`config.mk`:
```
export PLATFORM = ihp-sg13g2
export DESIGN_NAME = gl6_video_decimator_flat
export DESIGN_NICKNAME = d
export VERILOG_FILES = /design/src/rtl/gl6_video_decimator_if.sv /design/src/rtl/gl6_video_decimator.sv /design/src/flat_wrapper.sv
export SDC_FILE = /design/constraint.sdc
export NUM_CORES = 1
export LEC_CHECK = 0
export BUFFER_PORTS_ARGS = -buffer_cell sg13g2_buf_4
export CAP_MARGIN = 20
export CORE_MARGIN = 20
export CORE_UTILIZATION = 39
export CTS_BUF_LIST = sg13g2_buf_16
export DETAILED_ROUTE_END_ITERATION = 8
export PLACE_DENSITY = 0.64
export SLEW_MARGIN = 10
export SYNTH_ARGS = -nofsm -noshare
export SYNTH_HDL_FRONTEND = slang
export SYNTH_SLANG_ARGS = --single-unit
```
`constraint.sdc`:
```
create_clock -name clk -period 1.88 [get_ports clk]
set_input_delay 0.282 -clock clk [delete_from_list [all_inputs] [get_ports clk]]
set_output_delay 0.282 -clock clk [all_outputs]
set_load 0.02 [all_outputs]
```
`src/rtl/gl6_video_decimator_if.sv`:
```
// Video stream interface for gl6_video_decimator: an upstream pixel channel
// and a downstream pixel channel, both valid/ready with tlast (end of line)
// and tuser (start of frame) sidebands. The master side sources up_* and
// accepts down_*; the slave side is the decimator itself.
interface gl6_video_decimator_if #(
    parameter int D_WIDTH = 8
);
    logic [D_WIDTH-1:0] up_data;
    logic               up_valid;
    logic               up_tlast;
    logic               up_tuser;
    logic               up_ready;

    logic [D_WIDTH-1:0] down_data;
    logic               down_valid;
    logic               down_tlast;
    logic               down_tuser;
    logic               down_ready;

    modport master (
        output up_data, up_valid, up_tlast, up_tuser, down_ready,
        input  up_ready, down_data, down_valid, down_tlast, down_tuser
    );

    modport slave (
        input  up_data, up_valid, up_tlast, up_tuser, down_ready,
        output up_ready, down_data, down_valid, down_tlast, down_tuser
    );
endinterface

```
`src/rtl/gl6_video_decimator.sv`:
```
// gl6_video_decimator: drops pixels and lines of a video stream by run-time
// power-of-two factors. One pending beat is held back in H so that tlast can
// be attached to the last emitted pixel of a kept line; emitted beats go
// through a 4-entry shift FIFO whose head drives down_* directly.
// Optional build macro GL6_DECIM_AVG_EN: H accumulates the pixels of each
// horizontal group and emits their sum shifted right by the group's xs
// instead of the first pixel of the group.
module gl6_video_decimator #(
    parameter int D_WIDTH  = 8,
    parameter int MAX_LOG2 = 3,
    parameter int LW       = $clog2(MAX_LOG2 + 1)
) (
    input  logic                 clk,
    input  logic                 rst_n,
    input  logic [LW-1:0]        cfg_xshift,
    input  logic [LW-1:0]        cfg_yshift,
    gl6_video_decimator_if.slave vid
);
    localparam int DEPTH = 4;
    localparam int CW    = $clog2(DEPTH + 1);
    localparam int SW    = $clog2(DEPTH);
`ifdef GL6_DECIM_AVG_EN
    localparam int AW    = D_WIDTH + MAX_LOG2;
`endif

    typedef struct packed {
        logic [D_WIDTH-1:0] data;
        logic               tlast;
        logic               tuser;
    } beat_t;

    // Out-of-range shift requests saturate at the largest supported factor.
    function automatic logic [LW-1:0] clamp_shift(input logic [LW-1:0] v);
        return (int'(v) > MAX_LOG2) ? LW'(MAX_LOG2) : v;
    endfunction

    // Counter wrap mask for a factor of 2^s.
    function automatic logic [MAX_LOG2-1:0] shift_mask(input logic [LW-1:0] s);
        return MAX_LOG2'((32'd1 << s) - 32'd1);
    endfunction

    logic [LW-1:0]       xs_q, xs_d, ys_q, ys_d;
    logic [LW-1:0]       xs_eff, ys_eff;
    logic [MAX_LOG2-1:0] x_cnt_q, x_cnt_d, y_cnt_q, y_cnt_d;
    logic [MAX_LOG2-1:0] xc, yc;
    logic                row_kept, grp_start, beat_fire;

    logic                h_valid_q, h_valid_d;
    logic                h_tuser_q, h_tuser_d;
`ifdef GL6_DECIM_AVG_EN
    logic [AW-1:0]       h_acc_q, h_acc_d, acc_sum;
    logic [LW-1:0]       h_xs_q, h_xs_d;
`else
    logic [D_WIDTH-1:0]  h_data_q, h_data_d;
`endif
    logic [D_WIDTH-1:0]  h_hold_data, h_last_data, beat_out_data;

    beat_t               push_ent [2];
    logic [1:0]          n_push;

    beat_t               fifo_q [DEPTH];
    beat_t               fifo_d [DEPTH];
    logic [DEPTH-1:0]    fvld_q, fvld_d;
    logic [CW-1:0]       cnt_q, cnt_d, base;
    logic [SW-1:0]       slot;
    logic                pop, up_ready_w, rdy_en_q;

    assign pop        = fvld_q[0] & vid.down_ready;
    assign up_ready_w = rdy_en_q && ((cnt_q - CW'(pop)) <= CW'(DEPTH - 2));
    assign beat_fire  = vid.up_valid & up_ready_w;

    assign vid.up_ready   = up_ready_w;
    assign vid.down_valid = fvld_q[0];
    assign vid.down_data  = fifo_q[0].data;
    assign vid.down_tlast = fifo_q[0].tlast;
    assign vid.down_tuser = fifo_q[0].tuser;

    // Data values that can leave the decimator this cycle: H as it stands,
    // H completed by the current line-ending beat, or the current beat itself.
`ifdef GL6_DECIM_AVG_EN
    always_comb begin
        acc_sum       = h_acc_q + AW'(vid.up_data);
        h_hold_data   = D_WIDTH'(h_acc_q >> h_xs_q);
        h_last_data   = D_WIDTH'(acc_sum >> h_xs_q);
        beat_out_data = D_WIDTH'(AW'(vid.up_data) >> xs_eff);
    end
`else
    always_comb begin
        h_hold_data   = h_data_q;
        h_last_data   = h_data_q;
        beat_out_data = vid.up_data;
    end
`endif

    // Position tracking, keep decision, and H update for each accepted beat;
    // produces up to two beats for the output FIFO.
    always_comb begin
        xs_eff    = vid.up_tuser ? clamp_shift(cfg_xshift) : xs_q;
        ys_eff    = vid.up_tuser ? clamp_shift(cfg_yshift) : ys_q;
        xc        = vid.up_tuser ? '0 : x_cnt_q;
        yc        = vid.up_tuser ? '0 : y_cnt_q;
        row_kept  = (yc == '0);
        grp_start = row_kept && (xc == '0);

        xs_d      = xs_q;
        ys_d      = ys_q;
        x_cnt_d   = x_cnt_q;
        y_cnt_d   = y_cnt_q;
        h_valid_d = h_valid_q;
        h_tuser_d = h_tuser_q;
`ifdef GL6_DECIM_AVG_EN
        h_acc_d   = h_acc_q;
        h_xs_d    = h_xs_q;
`else
        h_data_d  = h_data_q;
`endif
        push_ent[0] = '0;
        push_ent[1] = '0;
        n_push      = 2'd0;

        if (beat_fire) begin
            xs_d    = xs_eff;
            ys_d    = ys_eff;
            x_cnt_d = vid.up_tlast ? '0 : ((xc + 1'b1) & shift_mask(xs_eff));
            y_cnt_d = vid.up_tlast ? ((yc + 1'b1) & shift_mask(ys_eff)) : yc;

            if (grp_start) begin
                if (h_valid_q) begin
                    push_ent[0] = '{data: h_hold_data, tlast: vid.up_tuser, tuser: h_tuser_q};
                    n_push      = 2'd1;
                end
                if (vid.up_tlast) begin
                    push_ent[n_push[0]] = '{data: beat_out_data, tlast: 1'b1, tuser: vid.up_tuser};
                    n_push    = n_push + 2'd1;
                    h_valid_d = 1'b0;
                end else begin
                    h_valid_d = 1'b1;
                    h_tuser_d = vid.up_tuser;
`ifdef GL6_DECIM_AVG_EN
                    h_acc_d   = AW'(vid.up_data);
                    h_xs_d    = xs_eff;
`else
                    h_data_d  = vid.up_data;
`endif
                end
            end else if (row_kept) begin
                if (vid.up_tlast) begin
                    if (h_valid_q) begin
                        push_ent[0] = '{data: h_last_data, tlast: 1'b1, tuser: h_tuser_q};
                        n_push      = 2'd1;
                    end
                    h_valid_d = 1'b0;
                end
`ifdef GL6_DECIM_AVG_EN
                else begin
                    h_acc_d = acc_sum;
                end
`endif
            end
        end
    end

    // Output FIFO: shift down on pop, then append this cycle's pushes behind
    // whatever remains so the head entry always sits in slot 0.
    always_comb begin
        fifo_d = fifo_q;
        fvld_d = fvld_q;
        slot   = '0;
        if (pop) begin
            for (int i = 0; i < DEPTH - 1; i++) begin
                fifo_d[i] = fifo_q[i+1];
                fvld_d[i] = fvld_q[i+1];
            end
            fvld_d[DEPTH-1] = 1'b0;
        end
        base = cnt_q - CW'(pop);
        for (int k = 0; k < 2; k++) begin
            if ((k < int'(n_push)) && ((int'(base) + k) < DEPTH)) begin
                slot         = SW'(int'(base) + k);
                fifo_d[slot] = push_ent[k];
                fvld_d[slot] = 1'b1;
            end
        end
        cnt_d = base + CW'(n_push);
    end

    // Active shifts, position counters and the hold register.
    always_ff @(posedge clk or negedge rst_n) begin
        if (!rst_n) begin
            xs_q      <= '0;
            ys_q      <= '0;
            x_cnt_q   <= '0;
            y_cnt_q   <= '0;
            h_valid_q <= 1'b0;
            h_tuser_q <= 1'b0;
`ifdef GL6_DECIM_AVG_EN
            h_acc_q   <= '0;
            h_xs_q    <= '0;
`else
            h_data_q  <= '0;
`endif
        end else begin
            xs_q      <= xs_d;
            ys_q      <= ys_d;
            x_cnt_q   <= x_cnt_d;
            y_cnt_q   <= y_cnt_d;
            h_valid_q <= h_valid_d;
            h_tuser_q <= h_tuser_d;
`ifdef GL6_DECIM_AVG_EN
            h_acc_q   <= h_acc_d;
            h_xs_q    <= h_xs_d;
`else
            h_data_q  <= h_data_d;
`endif
        end
    end

    // FIFO storage, occupancy and per-slot valid flags.
    always_ff @(posedge clk or negedge rst_n) begin
        if (!rst_n) begin
            for (int i = 0; i < DEPTH; i++) begin
                fifo_q[i] <= '0;
            end
            fvld_q <= '0;
            cnt_q  <= '0;
        end else begin
            fifo_q <= fifo_d;
            fvld_q <= fvld_d;
            cnt_q  <= cnt_d;
        end
    end

    // Input acceptance is held off until the first clock after reset release.
    always_ff @(posedge clk or negedge rst_n) begin
        if (!rst_n) begin
            rdy_en_q <= 1'b0;
        end else begin
            rdy_en_q <= 1'b1;
        end
    end
endmodule

```
`src/flat_wrapper.sv`:
```
// flat-port wrapper written by rule: the top's interface ports become plain ports
module gl6_video_decimator_flat 
#(
    parameter int D_WIDTH  = 8,
    parameter int MAX_LOG2 = 3,
    parameter int LW       = $clog2(MAX_LOG2 + 1)
)
  (clk, rst_n, cfg_xshift, cfg_yshift, vid_up_data, vid_up_valid, vid_up_tlast, vid_up_tuser, vid_down_ready, vid_up_ready, vid_down_data, vid_down_valid, vid_down_tlast, vid_down_tuser);
  gl6_video_decimator_if #(.D_WIDTH(D_WIDTH)) vid_i ();
  input  logic clk;
  input  logic rst_n;
  input  logic [LW-1:0] cfg_xshift;
  input  logic [LW-1:0] cfg_yshift;
  input wire logic [$bits(vid_i.up_data)-1:0] vid_up_data;
  input wire logic [$bits(vid_i.up_valid)-1:0] vid_up_valid;
  input wire logic [$bits(vid_i.up_tlast)-1:0] vid_up_tlast;
  input wire logic [$bits(vid_i.up_tuser)-1:0] vid_up_tuser;
  input wire logic [$bits(vid_i.down_ready)-1:0] vid_down_ready;
  output wire logic [$bits(vid_i.up_ready)-1:0] vid_up_ready;
  output wire logic [$bits(vid_i.down_data)-1:0] vid_down_data;
  output wire logic [$bits(vid_i.down_valid)-1:0] vid_down_valid;
  output wire logic [$bits(vid_i.down_tlast)-1:0] vid_down_tlast;
  output wire logic [$bits(vid_i.down_tuser)-1:0] vid_down_tuser;
  assign vid_i.up_data = vid_up_data;
  assign vid_i.up_valid = vid_up_valid;
  assign vid_i.up_tlast = vid_up_tlast;
  assign vid_i.up_tuser = vid_up_tuser;
  assign vid_i.down_ready = vid_down_ready;
  assign vid_up_ready = vid_i.up_ready;
  assign vid_down_data = vid_i.down_data;
  assign vid_down_valid = vid_i.down_valid;
  assign vid_down_tlast = vid_i.down_tlast;
  assign vid_down_tuser = vid_i.down_tuser;
  gl6_video_decimator #(.D_WIDTH(D_WIDTH), .MAX_LOG2(MAX_LOG2), .LW(LW)) u_core (.clk(clk), .rst_n(rst_n), .cfg_xshift(cfg_xshift), .cfg_yshift(cfg_yshift), .vid(vid_i));
endmodule
```
=== Word level (Yosys, flattened, before mapping) ===
Index checks and enable logic that the tools add are counted.

* Bits in read-only memories: 0
* Register bits after elaboration: 68
* RAM bits: 0
* Logic and storage cells: 119
* Memories kept: 0
* Output and inout bits: 12
* Bits in latches: 0
* Input bits: 18

* Divide/modulo/power cells: 0
* Equal/unequal tests: 0
* Add/sub/neg operators: 8
* Reductions and logical operators: 15
* Multipliers: 0
* Magnitude comparators: 15
* Shift-type cells: 2
* Mux-type cells: 47
* Bitwise operators: 10

{| class="wikitable"
|+ Operators by type and width
! kind !! number
|-
| $mux W10 || 11
|-
| $bwmux W40 || 2
|-
| $mux W40 || 2
|-
| $demux W10 S2 || 2
|-
| $mux W20 || 2
|-
| $lt A32 B4 Y1 const B || 1
|-
| $mux W30 || 1
|-
| $bwmux W20 || 1
|-
| $mux W2 || 9
|-
| $mux W3 || 4
|-
| $mux W4 || 3
|-
| $demux W10 S1 || 1
|-
| $logic_and A1 B1 Y1 || 9
|-
| $or A4 B4 Y4 || 2
|-
| $mux W1 || 7
|-
| $add A3 B1 Y3 const B || 2
|-
| $and A3 B3 Y3 || 2
|-
| $ge A3 B3 Y1 const B || 2
|-
| $logic_not A3 Y1 || 2
|-
| $lt A2 B3 Y1 const B || 2
|-
| $lt A3 B1 Y1 const B || 2
|-
| $not A2 Y3 || 2
|-
| $reduce_and A3 Y1 || 2
|-
| $shl A1 B2 Y3 const A || 2
|-
| other kinds (16) || 22
|}

=== Logic depth before layout (Yosys ltp) ===
Gate-level depths: netlist of run 1.

* Depth in word-level cells: 19
* Mapped depth: 9
* Depth with buffers taken out: 6

=== Worst setup path before layout of run 1 ===
OpenSTA, ideal clock, no wires.

* Kind: input to register
* From: input vid_down_ready
* To: register u_core.fifo_q[22] in the netlist's numbering
* Path buffers: 1
* Setup time: 0.127 ns
* Cell stages on the path: 7
* Arrival: 1.337 ns
* Slack: 0.416 ns
* Required time: 1.753 ns
* Cells stage by stage: and2_2 mux2_2 or3_1 buf_1 nor2_2 mux2_1 o21ai_1

* Cells in the longest elaborated chain, start to end: 11
* Elaborated cells on any way between the ends: 31
* Those cells by class: add/sub: 2; order compare: 9; mux: 11; bitwise: 4; reduce/logical: 5

{| class="wikitable"
|+ RTL lines
! item !! RTL line !! source
|-
| start, declared || flat_wrapper.sv:18 || <nowiki>input wire logic [$bits(vid_i.down_ready)-1:0] vid_down_ready;</nowiki>
|-
| $and A1 B1 Y1 * || gl6_video_decimator.sv:68 || <nowiki>assign pop = fvld_q[0] & vid.down_ready;</nowiki>
|-
| branches (longest 9 deep; another with $lt A32 B4 Y1) || - ||
|-
| $mux W40 * || gl6_video_decimator.sv:178 || <nowiki>if ((k < int'(n_push)) && ((int'(base) + k) < DEPTH)) begin</nowiki>
|-
| end signal, assigned || gl6_video_decimator.sv:227 || <nowiki>fifo_q <= fifo_d;</nowiki>
|-
| end, declared || gl6_video_decimator.sv:61 || <nowiki>beat_t fifo_q [DEPTH];</nowiki>
|}

Mark *: on every way between the ends.
A chain may end at the register's enable or synchronous reset.

=== Worst setup path after layout of run 1 ===
* From: register u_core.fvld_q[0]
* To: register u_core.h_data_q[6]

* Cells in the longest elaborated chain, start to end: 6

{| class="wikitable"
|+ RTL lines
! item !! RTL line !! source
|-
| start, declared || gl6_video_decimator.sv:63 || <nowiki>logic [DEPTH-1:0] fvld_q, fvld_d;</nowiki>
|-
| start signal, assigned || gl6_video_decimator.sv:228 || <nowiki>fvld_q <= fvld_d;</nowiki>
|-
| $and A1 B1 Y1 || gl6_video_decimator.sv:68 ||
|-
| $sub A3 B1 Y3 || gl6_video_decimator.sv:69 || <nowiki>assign up_ready_w = rdy_en_q && ((cnt_q - CW'(pop)) <= CW'(DEPTH - 2));</nowiki>
|-
| $le A3 B2 Y1 || gl6_video_decimator.sv:69 ||
|-
| $logic_and A1 B1 Y1 || gl6_video_decimator.sv:69 ||
|-
| $and A1 B1 Y1 || gl6_video_decimator.sv:70 || <nowiki>assign beat_fire = vid.up_valid & up_ready_w;</nowiki>
|-
| $reduce_and A3 Y1 (no line) || - ||
|-
| end signal, assigned || gl6_video_decimator.sv:213 || <nowiki>h_data_q <= h_data_d;</nowiki>
|-
| end, declared || gl6_video_decimator.sv:54 || <nowiki>logic [D_WIDTH-1:0] h_data_q, h_data_d;</nowiki>
|}

No other way between the ends.

==> impl_results.md, run 1 <==
* Status: finished with violations
* Failing checks: max-fanout violations
* Slowest cell on crit path: or3_1
* RSZ-0062 raised after global routing: no
* R2R depth at 6
* Cells after Synth at slightly below 400
* Max Cap Viol at 0
* Die W at 172 um
* Starting density of the core at 0.400
* Post-CTS Setup Repair Bufs at 0
* CP endpoint kind: register
* CTS Buf Count at 17
* Drt wl/cell at approximately 26 um
* Startpoint Class: register
* Tcrit/Tclk final at 0.805
* Number of global-route vias before repair at around 3100
* Fmax at between 600 and 700 MHz
* Worst slew pin tran at approximately 280 ps
* R2R setup slack at 370 ps
* Most frequent cells in the layout: dfrbpq_1, mux2_1, o21ai_1, buf_1, nand2_1
* CTS sink count at between 60 and 70
* 1st-iter DRT viols at ~210
* Area Overhead vs Synth at 20.2%
* WP data required at 1980 ps
* N_diodes at 0
* Via Count at roughly 3000
* Pin count of the biggest net entering global routing at 17
* First-pass GRT wire length at between 15000 and 20000 um
* Core area at 16800 sq um
* Metal4 wire len at 118 um
* Mapped Area at just under 7000 sq um
* Primary FF master, synth: dfrbpq_1
* Hold Path Class: in2reg
* Pwr Total at 5690 uW
* Leak Pwr at 0.603 uW
* Root buffer cell: buf_16
* Final hold vios at 0
* Final clock skew at a little over 8 ps
* Routability cong. at 0.493
* RR Startpoint: u_core.fvld_q[0]$_DFF_PN0_
* Total grt overflow at 0
* Critical Path Max Stage Delay at approximately 240 ps
* Die area at between 20000 and 30000 sq um
* Ys Warns at 1
* Slew headroom at 0.889
* Post-DP HPWL at approximately 9000 um
* Commonest non-fill, non-tap cell in the layout: dfrbpq_1
* DRC viols at 0
* # resized after CTS at 0
* DR vias/cell at approximately 6.4
* Final TNS setup at 0 ps
* Die height at about 170 um
* CTS HTree Levels at 4
* Crit Path Class: reg2reg
* Post-DP Area at 7270 sq um
* Crit path max fanout at 6
* Number of port buffers at 29
* Avg Inst Size Synth at approximately 17 sq um
* Max-fanout violation count at 1
* Crit path from: u_core.fvld_q[0]$_DFF_PN0_
* Tapcells at 0
* CTS tree: built
* Worst vdd ir at between 5000 and 6000 uV
* CTS Buffer Depth at 2
* Worst Path Arrival at approximately 1600 ps
* Cell area after layout at between 8000 and 9000 sq um
* Routed WL at approximately 12000 um
* Antenna viol nets, final at 0
* Initial antenna violation count at 0
* Row cnt at 34
* Routed Metal2 length at 6410 um
* Register bit total from synthesis at about 70
* Overall global routing resource usage at 0.0604
* Hold Buf Count CTS at 0
* Ports at 30
* WL Metal3 at around 5800 um
* Clock latency on the worst-skew pair at 220 ps
* Final Max Tran Viols at 0
* Critical-path cell list: and2_2, mux2_2, or3_1, nor3_1, buf_1, mux2_1
* Sequential-to-total area share from yosys stat at 0.494
* Worst flop-to-flop path endpoint: u_core.h_data_q[6]$_DFFE_PN0P_
* Share of layout cells above drive strength 1 at 0.120
* Worst Setup EP: u_core.h_data_q[6]$_DFFE_PN0P_
* Drt first pass iters at 4
* Syn_nets at 411
* Nets at 476
* Clock Pin Slew Worst Setup and Hold Paths at 20 ps
* PwrDens at 701 nW/um^2
* Minimum clock period at between 1500 and 2000 ps
* Setup violators final at 0
* Synth cell types at 33
power by group:
part           total (uW)  internal, uW  switching (uW)
registers            2810          2620             185
clock network        1850          1320             526
logic                1030           519             512
total                5690          4460            1220
Yosys cell counts (4+ instances only):
cell type	number	share of area
nor2b_1	4	0.0054
inv_1	14	0.011
nor2_1	15	0.016
dfrbpq_1	68	0.49
nand2b_1	5	0.0067
a21oi_1	28	0.038
mux2_1	54	0.15
buf_2	5	0.0067
nand2_1	41	0.044
nand3_1	12	0.016
a22oi_1	11	0.018
o21ai_1	49	0.066
nor3_1	14	0.019
a21o_1	7	0.013
buf_1	23	0.025
xnor2_1	5	0.011
and2_1	17	0.023
stage by stage:
stage / instances / util / worst slack [ps] / hold slack, ps
finish: 468 / 0.481 / 367 / 242
global route: 468 / 0.481 / 243 / 239
CTS: 468 / 0.481 / 354 / 220
detailed placement: 439 / 0.432 / 228 / 277
global placement: 439 / 0.432 / 265 / 274
floorplan: 393 / - / 416 / 261
critical path, delay by kind of cell (launching register included):
kind	cells	cell delay, ps
simple gates	3	550
flops	1	200
mux	2	430
buf+inv	1	210
registers in the layout, summed over array words and instances, names as in the netlist, 2 cells and up:
register              count
u_core.h_data_q           8
u_core.vid.down_data      8
u_core.cnt_q              3
u_core.y_cnt_q            3
u_core.fvld_q             4
u_core.xs_q               2
u_core.ys_q               2
u_core.x_cnt_q            3
u_core.fifo_q            30
final cells by class:
class	instances	area (sq um)
Timing Repair Buffer	75	764
Clock inverter	12	65.3
Multi-Input combinational cell	281	3090
Inverter	14	76.2
Tie cell	1	7.26
Sequential cell	68	3330
Clock buffer	17	771
Fill cell	965	8730
how the worst min path moves through the flow:
| stage | startpoint | endpoint | slack (ps) | cells after the start |
|---|---|---|---|---|
| 4_1_cts | vid_up_data[1] | u_core.fifo_q[23]$_DFF_PN0_ | 220 | 3 |
| 6_report | vid_up_data[0] | u_core.fifo_q[22]$_DFF_PN0_ | 240 | 3 |
| 3_3_place_gp | u_core.fifo_q[5]$_DFF_PN0_ | u_core.fifo_q[5]$_DFF_PN0_ | 270 | 2 |
| 5_1_grt | vid_up_data[0] | u_core.fifo_q[22]$_DFF_PN0_ | 240 | 3 |
| 3_5_place_dp | u_core.fifo_q[1]$_DFF_PN0_ | u_core.fifo_q[1]$_DFF_PN0_ | 280 | 1 |
| 2_1_floorplan | u_core.fifo_q[1]$_DFF_PN0_ | u_core.fifo_q[1]$_DFF_PN0_ | 260 | 1 |
layer usage:
layer,track usage,share of wire,vias up
Metal1,-,-,1562
Metal2,0.145,0.52,1399
Metal3,0.101,0.47,31
Metal4,0,0.0096,0
Metal5,0,0,-
logic make-up (layout without fill, tap and decap cells):
| group | count (synthesis) | in the layout | synth area share |
|---|---|---|---|
| simple gates | 123 | 123 | 0.159 |
| compound gates | 97 | 97 | 0.139 |
| flops | 68 | 68 | 0.494 |
| mux | 55 | 55 | 0.148 |
| buf+inv | 43 | 118 | 0.0463 |
| xor+xnor | 6 | 6 | 0.0129 |
| other cells | 1 | 1 | 0.00108 |
Note: power is estimated with default switching activity, not from simulation.
==> inputs of run 2 (changes only) <==
Settings changed: PLACE_DENSITY 0.64 to 0.66.
Clock period 1.88 ns to 1.3 ns, I/O delays scaled along.
==> run 2 against run 1 <==
Compared with the run above: the flow finishes with violations (max-fanout violations, negative setup slack); die area unchanged; global-route usage increased by 0.096 points; register-to-register slack got worse by 430 ps; via count increased by 6.0%; cell count increased by 13%; fmax increased by 11%; utilization increased by 4.8 points; clock skew decreased by 2.7 ps; first-iteration DRC count decreased by 42%; sequential power increased by 44%; critical path type unchanged; largest cell class unchanged.
==> impl_results.md, run 2 (synthesized netlist as in run 1, its figures left out) <==
* Status: finished with violations
* Failing checks: max-fanout violations, negative setup slack
* Drt first pass iters at 4 (unchanged)
* Overall global routing resource usage at 0.0614 (+0.000956)
* Most frequent cells in the layout: dfrbpq_1, buf_1, mux2_1, o21ai_1, buf_4
* Final core occ at 0.530 (+0.0482)
* Die W at 172 um (unchanged)
* Antenna viol nets, final at 0 (unchanged)
* Max reg flops at 30 (unchanged)
* Minimum clock period at 1360 ps (-150 ps)
* Tapcells at 0 (unchanged)
* Nets at 537 (+13%)
* Root buffer cell: buf_16
* Initial antenna violation count at 0 (unchanged)
* Register area at 3330 sq um (about the same)
* CTS sink count at 68 (unchanged)
* Final clock skew at 5.40 ps (-2.65 ps)
* Worst Path Arrival at 1450 ps (-160 ps)
* Slew headroom at 0.904 (+0.0151)
* Hold Path Class: in2reg
* Clock Pin Slew Worst Setup and Hold Paths at 20 ps (about the same)
* 1st-iter DRT viols at 121 (-42%)
* Leak Pwr at 0.568 uW (-5.8%)
* CTS Buf Count at 17 (unchanged)
* Die height at 172 um (unchanged)
* Reg with most FFs: u_core.fifo_q
* Total grt overflow at 0 (unchanged)
* Fin worst setup slack at -62.3 ps (-430 ps)
* Core area at 16800 sq um (unchanged)
* Final hold vios at 0 (unchanged)
* Worst slew pin tran at 241 ps (-38.0 ps)
* Row cnt at 34 (unchanged)
* DR vias/cell at 6.00 (-6.2%)
* Drt wl/cell at 24.7 um (-6.3%)
* Tcrit/Tclk final at 1.05 (+0.243)
* Routed WL at 13100 um (+5.9%)
* P_sw at 1850 uW (+51%)
* WP data required at 1390 ps (-590 ps)
* Register share of total power at 0.479 (-0.015)
* Area Overhead vs Synth at 32.3%
* Via Count at 3173 (+6.0%)
* RSZ-0062 raised after global routing: yes
* Hold slack at 164 ps (-78.4 ps)
* Routability cong. at 0.485 (-1.6%)
* First-pass GRT wire length at 20200 um (+2.6%)
* Clock latency on the worst-skew pair at 210 ps (about the same)
* Setup violators final at 25 (+25)
* Post-DP HPWL at 10000 um (+8.0%)
* PwrDens at 944 nW/um^2 (+35%)
* Number of global-route vias before repair at 3301 (+5.1%)
* Multi-input gate area at 3190 sq um (+3.2%)
* Clock Power Share at 0.317 (-0.008)
* Starting density of the core at 0.400 (unchanged)
* Pin count of the biggest net entering global routing at 17 (unchanged)
* Crit path max fanout at 5 (-1)
* Fill cell count at 913 (-5.4%)
* CTS Buffer Depth at 2 (unchanged)
* CP endpoint kind: register
* N_diodes at 0 (unchanged)
* Pwr Total at 8420 uW (+48%)
* Max Cap Viol at 0 (unchanged)
* Fin cells at 529 (+13%)
* Combinational power share at 0.204 (+0.023)
* Die area at 29400 sq um (unchanged)
* CTS tree: built
* Final Max Tran Viols at 0 (unchanged)
* Cells after DPL at 488 (+11%)
* Worst vdd ir at 14200 uV (+140%)
* Hold Buf Count CTS at 0 (unchanged)
* Fmax at 734 MHz (+11%)
* CTS HTree Levels at 4 (unchanged)
* Ports at 30 (unchanged)
* DRC viols at 0 (unchanged)
* Max-fanout violation count at 1 (unchanged)
* Startpoint Class: register
* Switching share of power at 0.219 (+0.00412)
* P_int at 6570 uW (+47%)
* Commonest non-fill, non-tap cell in the layout: dfrbpq_1
* Share of layout cells above drive strength 1 at 0.227 (+0.107)
* Number of port buffers at 29 (unchanged)
* Setup Slack @ Placement at -126 ps (-353 ps)
* Crit Path Class: reg2reg
[run 2: critical path, cell delays in order, from the launching register on]
cell and delay, ps:
dfrbpq_1 170, buf_1 120, nor3_2 120, o21ai_1 100, nor2_1 210, a22oi_1 220
o21ai_1 170, mux2_1 120
[run 2: layout make-up]
type	instances	share of cell area
repair buffers	136	0.165
tie cells	1	0.000814
flip-flops and latches	68	0.374
inverters	14	0.00854
multi-input cells	281	0.358
clock buffers	17	0.0865
clock inverters	12	0.00732
[run 2: final timing paths]
check / start / to / slack, ps / cells after the start
max in group asynchronous: rst_n / u_core.fvld_q[2]$_DFF_PN0_ / 680 / 3
hold reg to reg: u_core.fifo_q[7]$_DFF_PN0_ / u_core.fifo_q[7]$_DFF_PN0_ / 290 / 2
min in group asynchronous: rst_n / u_core.cnt_q[2]$_DFF_PN0_ / 200 / 1
setup / recovery: u_core.x_cnt_q[1]$_DFFE_PN0P_ / u_core.fifo_q[14]$_DFF_PN0_ / -60 / 7
setup reg to reg: u_core.x_cnt_q[1]$_DFFE_PN0P_ / u_core.fifo_q[14]$_DFF_PN0_ / -60 / 7
hold / removal: vid_up_data[7] / u_core.fifo_q[29]$_DFF_PN0_ / 160 / 3
[run 2: metal layers]
layer,routed length [um],track usage
Metal5,0,0
Metal3,5900,0.103
Metal4,296,0
Metal2,6860,0.147
[run 2: power groups by stage]
stage               logic (uW)  registers [uW]  clock network, uW
floorplan                 1140            3990                  0
global placement          1620            4040                  0
detailed placement        1650            4060                  0
CTS                       1680            4040               2700
global route              1880            4090               2780
finish                    1720            4040               2670
[run 2: through the flow]
stage | instance area, sq um | setup TNS, ps
2_1_floorplan | 6770 | -534
3_3_place_gp | 7750 | -3610
3_5_place_dp | 7750 | -4410
4_1_cts | 8680 | -1110
5_1_grt | 8920 | -2900
6_report | 8920 | -686
[run 2: timing repair]
action | 4_1_cts | 5_1_grt
resized for setup | 16 | 29
setup endpoints to repair | 38 | 58
setup buffers | 2 | 11
pin swaps | 8 | 9
==> inputs of run 3 (changes only) <==
Settings changed: CAP_MARGIN 20 to not set, REMOVE_ABC_BUFFERS set to 1.
==> run 3 against run 2 <==
Compared with the run above: the flow still finishes with violations (max-fanout violations, negative setup slack); final area is 1.5% higher; critical path depth increased by 3; global-route usage grew 0.48 points; sequential share of layout area fell by 0.56 points; total power about the same; sequential cell count did not move; cell count is 0.38% lower; clock power about the same; non-clock buffer count is 2 lower; fmax shrank 1.7%; critical path type unchanged; largest power group unchanged; highest routed layer unchanged.
==> impl_results.md, run 3 (synthesized netlist as in run 1, its figures left out) <==
* Drt wl/cell at 26.7 um (+8.1%)
* PwrDens at 931 nW/um^2 (-1.4%)
* DRC viols at 0 (unchanged)
* CP endpoint kind: register
* Routed Metal2 length at 7290 um (+6.3%)
* CTS tree: built
* Failing checks: max-fanout violations, negative setup slack
* Slew headroom at 0.898 (-0.00596)
* Root buffer cell: buf_16
* Final TNS setup at -1600 ps (-917 ps)
* Setup violators final at 46 (+84%)
* Cell area after layout at 9050 sq um (+1.5%)
* Pin count of the biggest net entering global routing at 17 (unchanged)
* DR vias/cell at 6.28 (+4.8%)
* Post-DP Area at 7780 sq um (+0.40%)
* Total grt overflow at 0 (unchanged)
* Leak Pwr at 0.565 uW (-0.55%)
* Metal4 wire len at 404 um (+36%)
* Routability cong. at 0.480 (-1.1%)
* Worst Path Arrival at 1480 ps (+30 ps)
* Final hold vios at 0 (unchanged)
* Worst slew pin tran at 256 ps (+14.9 ps)
* Final clock skew at 3.85 ps (-1.55 ps)
* Overall global routing resource usage at 0.0662 (+0.00482)
* Share of layout cells above drive strength 1 at 0.226 (-0.00104)
* Most frequent cells in the layout: dfrbpq_1, buf_1, mux2_1, o21ai_1, buf_4
* Routed WL at 14100 um (+7.7%)
* Max reg flops at 30 (unchanged)
* Fmax at 722 MHz (-1.7%)
* Ports at 30 (unchanged)
* Die area at 29400 sq um (unchanged)
* Setup Slack @ Placement at -185 ps (-59.3 ps)
* Reg with most FFs: u_core.fifo_q
* Area Overhead vs Synth at 34.2%
* Crit path max fanout at 7 (+2)
* Number of port buffers at 29 (unchanged)
* 1st-iter DRT viols at 118 (-2.5%)
* Die height at 172 um (unchanged)
* Hold Buf Count CTS at 0 (unchanged)
* Minimum clock period at 1390 ps (+23.7 ps)
* Max-fanout violation count at 1 (unchanged)
* N_diodes at 0 (unchanged)
* Crit Path Class: reg2reg
* Core area at 16800 sq um (unchanged)
* Nets at 535 (-0.37%)
* Row cnt at 34 (unchanged)
* CTS HTree Levels at 4 (unchanged)
* RSZ-0062 raised after global routing: yes
* WL Metal3 at 6380 um (+8.0%)
* Highest Signal Layer: Metal4
* Antenna viol nets, final at 0 (unchanged)
* CTS sink count at 68 (unchanged)
* CTS Buf Count at 17 (unchanged)
* Final Max Tran Viols at 0 (unchanged)
* Startpoint Class: register
* Die W at 172 um (unchanged)
* Clock Pin Slew Worst Setup and Hold Paths at 20 ps (about the same)
* Tcrit/Tclk final at 1.07 (+0.0182)
* First-pass GRT wire length at 21700 um (+7.1%)
* Fin cells at 527 (-0.38%)
* R2R depth at 10 (+3)
* Post-DP HPWL at 9990 um (-0.15%)
* Number of global-route vias before repair at 3418 (+3.5%)
* Tapcells at 0 (unchanged)
* Worst vdd ir at 18000 uV (+27%)
* Max Cap Viol at 0 (unchanged)
* Hold Path Class: in2reg
* Status: finished with violations
* Worst hold path depth at 3 (unchanged)
* CTS Buffer Depth at 2 (unchanged)
* Clock latency on the worst-skew pair at 210 ps (about the same)
* Starting density of the core at 0.400 (unchanged)
* WP data required at 1400 ps (about the same)
* Via Count at 3312 (+4.4%)
* Cells after DPL at 484 (-0.82%)
* Initial antenna violation count at 0 (unchanged)
* Fin worst setup slack at -86.0 ps (-23.7 ps)
* Commonest non-fill, non-tap cell in the layout: dfrbpq_1
* Drt first pass iters at 5 (+1)
run 3: cell count changes in the layout (fill, tap and decap cells not counted), moves of 2 or more:
cell | previous run | this run
nand2_1 | 37 | 35
buf_2 | 27 | 17
a21oi_1 | 26 | 19
nand2_2 | 5 | 7
buf_8 | 10 | 12
buf_4 | 38 | 36
a21oi_2 | 2 | 9
buf_16 | 17 | 20
buf_1 | 61 | 66
run 3: power breakdown:
| group | total (uW) | switching (uW) | internal [uW] |
|---|---|---|---|
| clock | 2680 | 774 | 1910 |
| combinational | 1690 | 827 | 858 |
| sequential | 4060 | 263 | 3790 |
| total | 8430 | 1860 | 6560 |
run 3: through the flow:
step	power, uW	utilization	hold slack, ps
4_1_cts	8410	0.528	147
3_3_place_gp	5620	0.462	274
6_report	8430	0.537	167
2_1_floorplan	5040	-	261
5_1_grt	8740	0.537	165
3_5_place_dp	5670	0.462	276
run 3: timing repair:
item | in CTS | in global routing
endpoints found under the setup margin | 48 | 60
resized for setup | 30 | 26
setup buffers | 8 | 11
pin swaps | 13 | 19
run 3: critical path, cell delays in order (launching register included):
cell,delay (ps)
dfrbpq_1,180
buf_1,80
buf_2,90
nand2_2,140
xnor2_1,140
nor2_1,70
nand3_1,160
buf_8,150
buf_2,80
nor3_2,90
a21o_1,90
run 3: final cells by class:
| class | count | area [sq um] |
|---|---|---|
| flip-flops and latches | 68 | 3330 |
| clock inverters | 12 | 65.3 |
| repair buffers | 134 | 1570 |
| tie cells | 1 | 7.26 |
| fillers | 894 | 7790 |
| inverters | 14 | 76.2 |
| clock buffers | 17 | 771 |
| multi-input cells | 281 | 3220 |
run 3: worst paths after layout:
| check | slack [ps] | startpoint | end |
|---|---|---|---|
| min in group asynchronous | 200 | rst_n | u_core.cnt_q[2]$_DFF_PN0_ |
| max | -90 | u_core.fvld_q[0]$_DFF_PN0_ | u_core.vid.down_data[6]$_DFF_PN0_ |
| min reg2reg | 280 | u_core.fifo_q[1]$_DFF_PN0_ | u_core.fifo_q[1]$_DFF_PN0_ |
| max reg2reg | -90 | u_core.fvld_q[0]$_DFF_PN0_ | u_core.vid.down_data[6]$_DFF_PN0_ |
| min | 170 | vid_up_data[6] | u_core.fifo_q[28]$_DFF_PN0_ |
| max in group asynchronous | 660 | rst_n | u_core.fifo_q[19]$_DFF_PN0_ |
run 3: layer usage:
layer / vias up / track usage
Metal5: - / 0
Metal4: 0 / 0
Metal3: 77 / 0.110
Metal2: 1543 / 0.160
Metal1: 1692 / -
